`config.mk`:
```
export PLATFORM = asap7
export DESIGN_NAME = meas_frame_tx
export DESIGN_NICKNAME = d
export VERILOG_FILES = /design/src/rtl/meas_pkg.sv /design/src/rtl/meas_byte_mux.sv /design/src/rtl/meas_frame_tx.sv
export SDC_FILE = /design/constraint.sdc
export NUM_CORES = 1
export LEC_CHECK = 0
export BUFFER_PORTS_ARGS = -buffer_cell BUFx2_ASAP7_75t_R
export CAP_MARGIN = 20
export CORE_MARGIN = 2
export CORE_UTILIZATION = 50
export CORNER = BC
export CTS_CLUSTER_DIAMETER = 25
export DETAILED_ROUTE_END_ITERATION = 12
export PLACE_DENSITY = 0.73
export SYNTH_ARGS = -nofsm -noshare
export SYNTH_HDL_FRONTEND = slang
export SYNTH_SLANG_ARGS = --single-unit
export TNS_END_PERCENT = 50
```
`constraint.sdc`:
```
# times in ps, capacitances in fF
create_clock -name CLK -period 380 [get_ports CLK]
set_input_delay 38 -clock CLK [delete_from_list [all_inputs] [get_ports CLK]]
set_output_delay 38 -clock CLK [all_outputs]
set_load 5 [all_outputs]
```
`src/rtl/meas_pkg.sv`:
```
// Shared definitions for the measurement frame transmitter: FSM states,
// default header byte and the bytes-per-field helper.
package meas_pkg;

    typedef enum logic [2:0] {
        IDLE   = 3'd0,
        HDR    = 3'd1,
        SEQ    = 3'd2,
        F_HIGH = 3'd3,
        F_LOW  = 3'd4,
        F_PER  = 3'd5,
        CSUM   = 3'd6
    } state_t;

    localparam logic [7:0] HDR_BYTE_DEFAULT = 8'hA5;

    function automatic int calc_nb(input int counter_bits);
        return counter_bits / 8;
    endfunction

endpackage

```
`src/rtl/meas_byte_mux.sv`:
```
// Combinational byte picker: returns byte 'idx' (0 = least significant)
// of a COUNTER_BITS-wide snapshot field.
module meas_byte_mux
    import meas_pkg::*;
#(
    parameter int COUNTER_BITS = 32,
    parameter int IDX_W        = 2
) (
    input  logic [COUNTER_BITS-1:0] field,
    input  logic [IDX_W-1:0]        idx,
    output logic [7:0]              byte_out
);

    localparam int NB = calc_nb(COUNTER_BITS);

    logic [7:0] field_bytes [NB];

    generate
        for (genvar gi = 0; gi < NB; gi++) begin : g_byte
            assign field_bytes[gi] = field[gi*8 +: 8];
        end
    endgenerate

    always_comb begin
        byte_out = 8'h00;
        for (int i = 0; i < NB; i++) begin
            if (idx == IDX_W'(i)) begin
                byte_out = field_bytes[i];
            end
        end
    end

endmodule

```
`src/rtl/meas_frame_tx.sv`:
```
// Snapshots TIME_HIGH/TIME_LOW/PERIOD on START and streams them as an XOR-checked
// byte frame over valid/ready. Define FRAME_SEQ_EN to insert a sequence byte after the header.
module meas_frame_tx
    import meas_pkg::*;
#(
    parameter int         COUNTER_BITS = 32,
    parameter logic [7:0] HDR_BYTE     = HDR_BYTE_DEFAULT
) (
    input  logic                    CLK,
    input  logic                    RST_N,
    input  logic [COUNTER_BITS-1:0] TIME_HIGH,
    input  logic [COUNTER_BITS-1:0] TIME_LOW,
    input  logic [COUNTER_BITS-1:0] PERIOD,
    input  logic                    START,
    output logic [7:0]              TX_DATA,
    output logic                    TX_VALID,
    input  logic                    TX_READY,
    output logic                    BUSY,
    output logic                    OVERRUN
);

    localparam int NB    = calc_nb(COUNTER_BITS);
    localparam int IDX_W = (NB > 1) ? $clog2(NB) : 1;
    localparam logic [IDX_W-1:0] IDX_MAX = IDX_W'(NB - 1);

    state_t                  state_reg;
    logic [IDX_W-1:0]        idx_reg;
    logic [IDX_W-1:0]        mux_idx;
    logic [COUNTER_BITS-1:0] high_reg, low_reg, per_reg;
    logic [7:0]              csum_reg, tx_data_reg;
    logic [7:0]              high_byte, low_byte, per_byte;
    logic                    tx_valid_reg, busy_reg, overrun_reg, pend_reg;
    logic                    advance, in_field;
`ifdef FRAME_SEQ_EN
    logic [7:0]              seq_reg;
`endif

    assign advance  = tx_valid_reg && TX_READY;
    assign in_field = state_reg inside {F_HIGH, F_LOW, F_PER};
    // Byte to load on the next acceptance: next lower byte of the current
    // field, or the MSB of the following field.
    assign mux_idx  = (in_field && idx_reg != '0) ? idx_reg - IDX_W'(1) : IDX_MAX;

    meas_byte_mux #(.COUNTER_BITS(COUNTER_BITS), .IDX_W(IDX_W)) u_mux_high (
        .field(high_reg), .idx(mux_idx), .byte_out(high_byte)
    );
    meas_byte_mux #(.COUNTER_BITS(COUNTER_BITS), .IDX_W(IDX_W)) u_mux_low (
        .field(low_reg), .idx(mux_idx), .byte_out(low_byte)
    );
    meas_byte_mux #(.COUNTER_BITS(COUNTER_BITS), .IDX_W(IDX_W)) u_mux_per (
        .field(per_reg), .idx(mux_idx), .byte_out(per_byte)
    );

    always_ff @(posedge CLK or negedge RST_N) begin
        if (!RST_N) begin
            state_reg    <= IDLE;
            idx_reg      <= '0;
            high_reg     <= '0;
            low_reg      <= '0;
            per_reg      <= '0;
            csum_reg     <= '0;
            tx_data_reg  <= '0;
            tx_valid_reg <= 1'b0;
            busy_reg     <= 1'b0;
            overrun_reg  <= 1'b0;
            pend_reg     <= 1'b0;
`ifdef FRAME_SEQ_EN
            seq_reg      <= '0;
`endif
        end else begin
            // START in the CSUM-acceptance cycle is a new request, not an overrun.
            overrun_reg <= START && (state_reg != IDLE) && !(state_reg == CSUM && advance);
            if (advance && state_reg != CSUM) begin
                csum_reg <= csum_reg ^ tx_data_reg;
            end
            case (state_reg)
                IDLE: begin
                    if (START || pend_reg) begin
                        high_reg     <= TIME_HIGH;
                        low_reg      <= TIME_LOW;
                        per_reg      <= PERIOD;
                        csum_reg     <= '0;
                        tx_data_reg  <= HDR_BYTE;
                        tx_valid_reg <= 1'b1;
                        busy_reg     <= 1'b1;
                        pend_reg     <= 1'b0;
                        state_reg    <= HDR;
                    end
                end
                HDR: begin
                    if (advance) begin
`ifdef FRAME_SEQ_EN
                        tx_data_reg <= seq_reg;
                        state_reg   <= SEQ;
`else
                        tx_data_reg <= high_byte;
                        idx_reg     <= IDX_MAX;
                        state_reg   <= F_HIGH;
`endif
                    end
                end
                SEQ: begin
                    if (advance) begin
                        tx_data_reg <= high_byte;
                        idx_reg     <= IDX_MAX;
                        state_reg   <= F_HIGH;
                    end
                end
                F_HIGH: begin
                    if (advance) begin
                        idx_reg <= mux_idx;
                        if (idx_reg == '0) begin
                            tx_data_reg <= low_byte;
                            state_reg   <= F_LOW;
                        end else begin
                            tx_data_reg <= high_byte;
                        end
                    end
                end
                F_LOW: begin
                    if (advance) begin
                        idx_reg <= mux_idx;
                        if (idx_reg == '0) begin
                            tx_data_reg <= per_byte;
                            state_reg   <= F_PER;
                        end else begin
                            tx_data_reg <= low_byte;
                        end
                    end
                end
                F_PER: begin
                    if (advance) begin
                        idx_reg <= mux_idx;
                        if (idx_reg == '0) begin
                            tx_data_reg <= csum_reg ^ tx_data_reg;
                            state_reg   <= CSUM;
                        end else begin
                            tx_data_reg <= per_byte;
                        end
                    end
                end
                CSUM: begin
                    if (advance) begin
                        tx_valid_reg <= 1'b0;
                        busy_reg     <= 1'b0;
                        pend_reg     <= START;
                        state_reg    <= IDLE;
`ifdef FRAME_SEQ_EN
                        seq_reg      <= seq_reg + 8'd1;
`endif
                    end
                end
                default: begin
                    state_reg    <= IDLE;
                    tx_valid_reg <= 1'b0;
                    busy_reg     <= 1'b0;
                end
            endcase
        end
    end

    assign TX_DATA  = tx_data_reg;
    assign TX_VALID = tx_valid_reg;
    assign BUSY     = busy_reg;
    assign OVERRUN  = overrun_reg;

endmodule

```
==> results of run 1 <==
==> cell usage after synthesis (11+ instances only) <==
cell         number  area (um^2)
AO21x1          136         11.9
DFFASRHQNx1     120         45.5
NOR2x1           91         7.96
OR3x1            32         2.80
BUFx2            28         2.04
AND2x2           25         2.19
AND3x1           22         1.92
INVx1            19        0.831
OA21x2           18         1.84
NAND2x1          16         1.40
OA211x2          16         1.87
BUFx6f           11         1.60
OAI21x1          11         1.28
==> through the flow <==
step | hold WS (ps) | utilization | total power [uW]
finish | 1.52 | 0.698 | 2860
global route | 0.465 | 0.698 | 2930
CTS | 0.0208 | 0.691 | 2840
detailed placement | 40.6 | 0.595 | 2290
global placement | 40.7 | 0.595 | 2280
floorplan | 21.1 | - | 2120
==> power breakdown <==
group / total, uW / switching [uW] / leakage [uW] / internal (uW)
registers: 1100 / 257 / 0.0142 / 845
clock network: 508 / 223 / 0.00427 / 285
logic: 1250 / 548 / 0.0442 / 698
==> cell families after synthesis <==
logic type | after synthesis | synth area share
compound gates | 222 | 0.248
other cells | 1 | 0.000469
buf+inv | 66 | 0.0547
xor+xnor | 9 | 0.0155
simple gates | 203 | 0.194
flops | 120 | 0.488
==> worst register-to-register path, stage by stage (launching register included) <==
cell         delay, ps
DFFASRHQNx1         73
BUFx3               31
NOR2x2              13
NAND2x1             49
NAND2x2             25
OA222x2             28
AO221x1             24
AOI22x1             11
==> routing by layer <==
metal / track usage / vias to the layer above / share of wire
M1: - / 2866 / -
M2: 0.204 / 4254 / 0.34
M3: 0.190 / 630 / 0.50
M4: 0.0361 / 104 / 0.12
M5: 0.0336 / 0 / 0.043
M6: 0 / 0 / 0
M7: 0 / - / 0
==> worst max path at each step <==
stage	startpoint	end	slack (ps)	depth (start not counted)
6_report	state_reg[1]$_DFFE_PN0P_	TX_DATA[6]$_DFFE_PN0P_	109	7
4_1_cts	state_reg[1]$_DFFE_PN0P_	TX_DATA[6]$_DFFE_PN0P_	115	7
3_5_place_dp	state_reg[1]$_DFFE_PN0P_	TX_DATA[2]$_DFFE_PN0P_	118	7
3_3_place_gp	state_reg[1]$_DFFE_PN0P_	TX_DATA[6]$_DFFE_PN0P_	122	7
2_1_floorplan	state_reg[0]$_DFFE_PN0P_	TX_DATA[4]$_DFFE_PN0P_	176	8
5_1_grt	state_reg[1]$_DFFE_PN0P_	TX_DATA[5]$_DFFE_PN0P_	103	7
==> cell type report <==
type	instances	share of cell area
Tap cell	98	0.0228
Inverter	23	0.00863
Clock buffer	19	0.0289
Timing Repair Buffer	307	0.184
Multi-Input combinational cell	434	0.341
Sequential cell	120	0.364
Tie cell	120	0.0420
Clock inverter	13	0.00921
==> results.json, run 1 <==
{
  "status": "completed",
  "crit_fanout": 18,
  "grt.total_usage": 0.0948,
  "worstPathRequired_ps": 426,
  "hp-class": "in2reg",
  "mostFrequentLayoutCells": "BUFx2 (298), AO21x1 (136), DFFASRHQNx1 (120), TIEHIx1 (120), NOR2x1 (91)",
  "grt_max_degree": 83,
  "worstHoldStart": "TIME_HIGH[24]",
  "ys_ff_latch": 120,
  "setup_tns_ps": 0,
  "vias_per_cell": 6.93,
  "nets": 1123,
  "rrSetupSlack_ps": 109,
  "start_util": 0.520,
  "max_freq_mhz": 3690,
  "drt-total-wl_um": 2440,
  "numCtsBuffers": 17,
  "n_antenna_cell": 0,
  "dp.cells": 914,
  "drv_slew": 0,
  "core-area_um2": 179,
  "r2r-start": "state_reg[1]$_DFFE_PN0P_",
  "worst_pin_slew_ps": 151,
  "insertion_delay_ps": 62,
  "reg2regPathDepth": 7,
  "fillers": 860,
  "gp_congestion": 0.579,
  "die-area_um2": 312,
  "yosys_warnings": 1,
  "crit_buf_inv": 1,
  "io_buffers": 110,
  "powerDensity_nw_per_um2": 22800,
  "critPathMaxStageDelay_ps": 73,
  "critical_path_arrival_ps": 317,
  "routed-wl-m4_um": 291,
  "syn_inst": 621,
  "ys_types": 37,
  "worst_slack_ps": 109,
  "drtIter0Drc": 318,
  "slew_headroom": 0.528,
  "fp.dieH_um": 17.7,
  "drc": 0,
  "path_cells": "BUFx3, NOR2x2, NAND2x1, NAND2x2, OA222x2, AO221x1, AOI22x1",
  "ir_drop_mv": 6.07,
  "stdcell_area_um2": 125,
  "cts_root_buffer": "BUFx4",
  "num_rows": 49,
  "ff_latch_area_um2": 45.5,
  "first_pass_iters": 4,
  "grt_pass1_vias": 7198,
  "path_class": "reg2reg",
  "netlist_area_um2": 93.3,
  "wl_m3_um": 1220,
  "cts_tree": "built",
  "placed_cell_area_um2": 107,
  "leakagePower_uw": 0.0626,
  "async_reset_ff_frac": 1.00,
  "period_minus_slack_ps": 271,
  "final_antenna_net_count": 0,
  "grt_pass1_wl_um": 3750,
  "place_ws_ps": 118,
  "max_cap_viol_count": 0,
  "post-route-period-util": 0.714,
  "cts_setup_buffers": 0,
  "skew_ps": 3.46,
  "rsz0062_at_grt": "no",
  "cts_hold_buffers": 171,
  "multi_input_area_um2": 42.6,
  "yosysSeqAreaShare": 0.488,
  "rr_endpoint": "TX_DATA[6]$_DFFE_PN0P_",
  "wl_m2_um": 830,
  "whs_endpoint": "high_reg[24]$_DFFE_PN0P_",
  "drive_above_1_share": 0.423,
  "synth_ff_type": "DFFASRHQNx1",
  "cp_top_family": "simple AND/OR/NAND/NOR gates",
  "die_x_um": 17.7,
  "hold_viol_final": 0,
  "worstHoldPathCells": 3,
  "avgSynthCellArea_um2": 0.150,
  "setup_viol": 0,
  "wl_per_cell_um": 2.16,
  "area_growth_pct": 34.1,
  "htree_levels": 4,
  "cp-end-kind": "register",
  "cts.path.max_buffers": 2,
  "hpwl_um": 1660,
  "num_io_pins": 111,
  "start_kind": "register",
  "grt_overflow": 0,
  "fin_cells": 1134,
  "cts.sinks": 120,
  "route.vias.total": 7854,
  "cts_resized": 0,
  "cp_slowest_cell": "DFFASRHQNx1",
  "layout_commonest_cell": "BUFx2",
  "clk_pin_slew_ps": 11
}
(Power assumes the default switching activity.)
==> inputs of run 2 (changes only) <==
==> constraint.sdc (replaced) <==
# times in ps, capacitances in fF
create_clock -name CLK -period 265 [get_ports CLK]
set_input_delay 26.5 -clock CLK [delete_from_list [all_inputs] [get_ports CLK]]
set_output_delay 26.5 -clock CLK [all_outputs]
set_load 5 [all_outputs]
==> results.json, run 2 (synthesis gave the netlist of run 1 again) <==
{
  "io_buffers": 110,
  "hold_viol_final": 0,
  "worst_pin_slew_ps": 138,
  "status": "completed",
  "first_pass_iters": 4,
  "cts_resized": 0,
  "fillers": 786,
  "nets": 1220,
  "start_util": 0.520,
  "start_kind": "register",
  "mostFrequentLayoutCells": "BUFx2 (384), AO21x1 (136), DFFASRHQNx1 (120), TIEHIx1 (120), NOR2x1 (91)",
  "pwr-share-clk": 0.185,
  "post-route-period-util": 0.961,
  "routed-wl-m4_um": 368,
  "grt.total_usage": 0.0995,
  "grt_pass1_vias": 7444,
  "cp-end-kind": "register",
  "cts_tree": "built",
  "clk_pin_slew_ps": 11,
  "n_antenna_cell": 0,
  "powerDensity_nw_per_um2": 33300,
  "rsz0062_at_grt": "no",
  "seq_power_share": 0.354,
  "wl_per_cell_um": 2.21,
  "skew_ps": 8.19,
  "ir_drop_mv": 8.21,
  "insertion_delay_ps": 66,
  "max_cap_viol_count": 0,
  "p_int_uw": 2900,
  "cts_setup_buffers": 0,
  "path_class": "reg2reg",
  "crit_fanout": 63,
  "htree_levels": 4,
  "drive_above_1_share": 0.472,
  "drtIter0Drc": 253,
  "gp_congestion": 0.596,
  "cts.sinks": 120,
  "layout_commonest_cell": "BUFx2",
  "num_rows": 49,
  "grt_max_degree": 67,
  "num_io_pins": 111,
  "worstPathRequired_ps": 324,
  "cts_root_buffer": "BUFx4",
  "die_x_um": 17.7,
  "slew_headroom": 0.568,
  "swShare": 0.347,
  "numCtsBuffers": 17,
  "vias_per_cell": 6.94,
  "leakagePower_uw": 0.0687,
  "whs_ps": 1.38,
  "fp.dieH_um": 17.7,
  "critical_path_arrival_ps": 314,
  "wl_m3_um": 1380,
  "route.vias.total": 8538,
  "hpwl_um": 1730,
  "power_uw": 4440,
  "grt_overflow": 0,
  "grt_pass1_wl_um": 3920,
  "cts.path.max_buffers": 2,
  "drv_slew": 0,
  "core-area_um2": 179,
  "setup_viol": 0,
  "wl_m2_um": 869,
  "period_minus_slack_ps": 255,
  "power_frac_comb": 0.461,
  "setup_tns_ps": 0,
  "power.switching_uw": 1540,
  "area_growth_pct": 43.0,
  "die-area_um2": 312,
  "hp-class": "in2reg",
  "final_antenna_net_count": 0,
  "drt-total-wl_um": 2720,
  "max_freq_mhz": 3930,
  "drc": 0
}
[run 2: cell types whose count changed in the layout (fill, tap and decap cells not counted)]
cell / before / now
BUFx2: 298 / 384
BUFx3: 7 / 16
INVx5: 7 / 1
INVx4: 0 / 5
BUFx12: 0 / 4
INVx3: 7 / 3
BUFx24: 1 / 2
BUFx6f: 2 / 3
BUFx8: 1 / 2
[run 2: through the flow]
stage | cell area [um^2] | setup WS, ps | cells | utilization
2_1_floorplan | 98.5 | 60.8 | 740 | -
4_1_cts | 127 | 22.2 | 1150 | 0.711
3_3_place_gp | 108 | 31.0 | 925 | 0.602
6_report | 133 | 10.2 | 1231 | 0.744
3_5_place_dp | 108 | 27.0 | 925 | 0.602
5_1_grt | 133 | 6.70 | 1231 | 0.744
[run 2: power by group through the flow]
stage	Clock, uW	Combinational (uW)	Sequential [uW]
floorplan	0	1560	1480
CTS	817	1960	1560
global placement	0	1720	1570
global route	845	2120	1590
detailed placement	0	1740	1570
finish	821	2050	1570
[run 2: final timing paths]
check	startpoint	slack [ps]	to	cells after the start
worst max register to register	state_reg[2]$_DFFE_PN0P_	10	per_reg[28]$_DFFE_PN0P_	7
worst max-delay path	state_reg[2]$_DFFE_PN0P_	10	per_reg[28]$_DFFE_PN0P_	7
worst min register to register	BUSY$_DFFE_PN0P_	42	BUSY$_DFFE_PN0P_	1
max in group asynchronous	RST_N	193	low_reg[16]$_DFFE_PN0P_	5
worst min-delay path	TIME_HIGH[21]	1	high_reg[21]$_DFFE_PN0P_	4
min in group asynchronous	RST_N	12	low_reg[24]$_DFFE_PN0P_	5
[run 2: routing by layer]
metal	part of all wire	GRT usage
M2	0.32	0.216
M3	0.51	0.200
M4	0.14	0.0407
M5	0.038	0.0301
M6	0	0
M7	0	0
[run 2: area by class of cell]
class                   instances  area (um^2)  area share
tie cells                     120         5.25      0.0394
clock buffers                  24         4.72      0.0354
clock inverters                 8        0.685     0.00514
multi-input cells             434         42.6       0.320
inverters                      23         1.08     0.00809
well taps                      98         2.86      0.0214
flip-flops and latches        120         45.5       0.341
repair buffers                404         30.6       0.230
[run 2: timing repair]
item | 4_1_cts | 5_1_grt
endpoints found under the hold margin | 142 | 88
hold buffers | 193 | 81
endpoints found under the setup margin | 0 | 0
[run 2: critical path, stage by stage (launching register included)]
cell	delay, ps
DFFASRHQNx1	74
BUFx3	26
AND3x1	27
OA21x2	30
BUFx24	28
NOR2x1	14
AO21x1	17
BUFx2	14
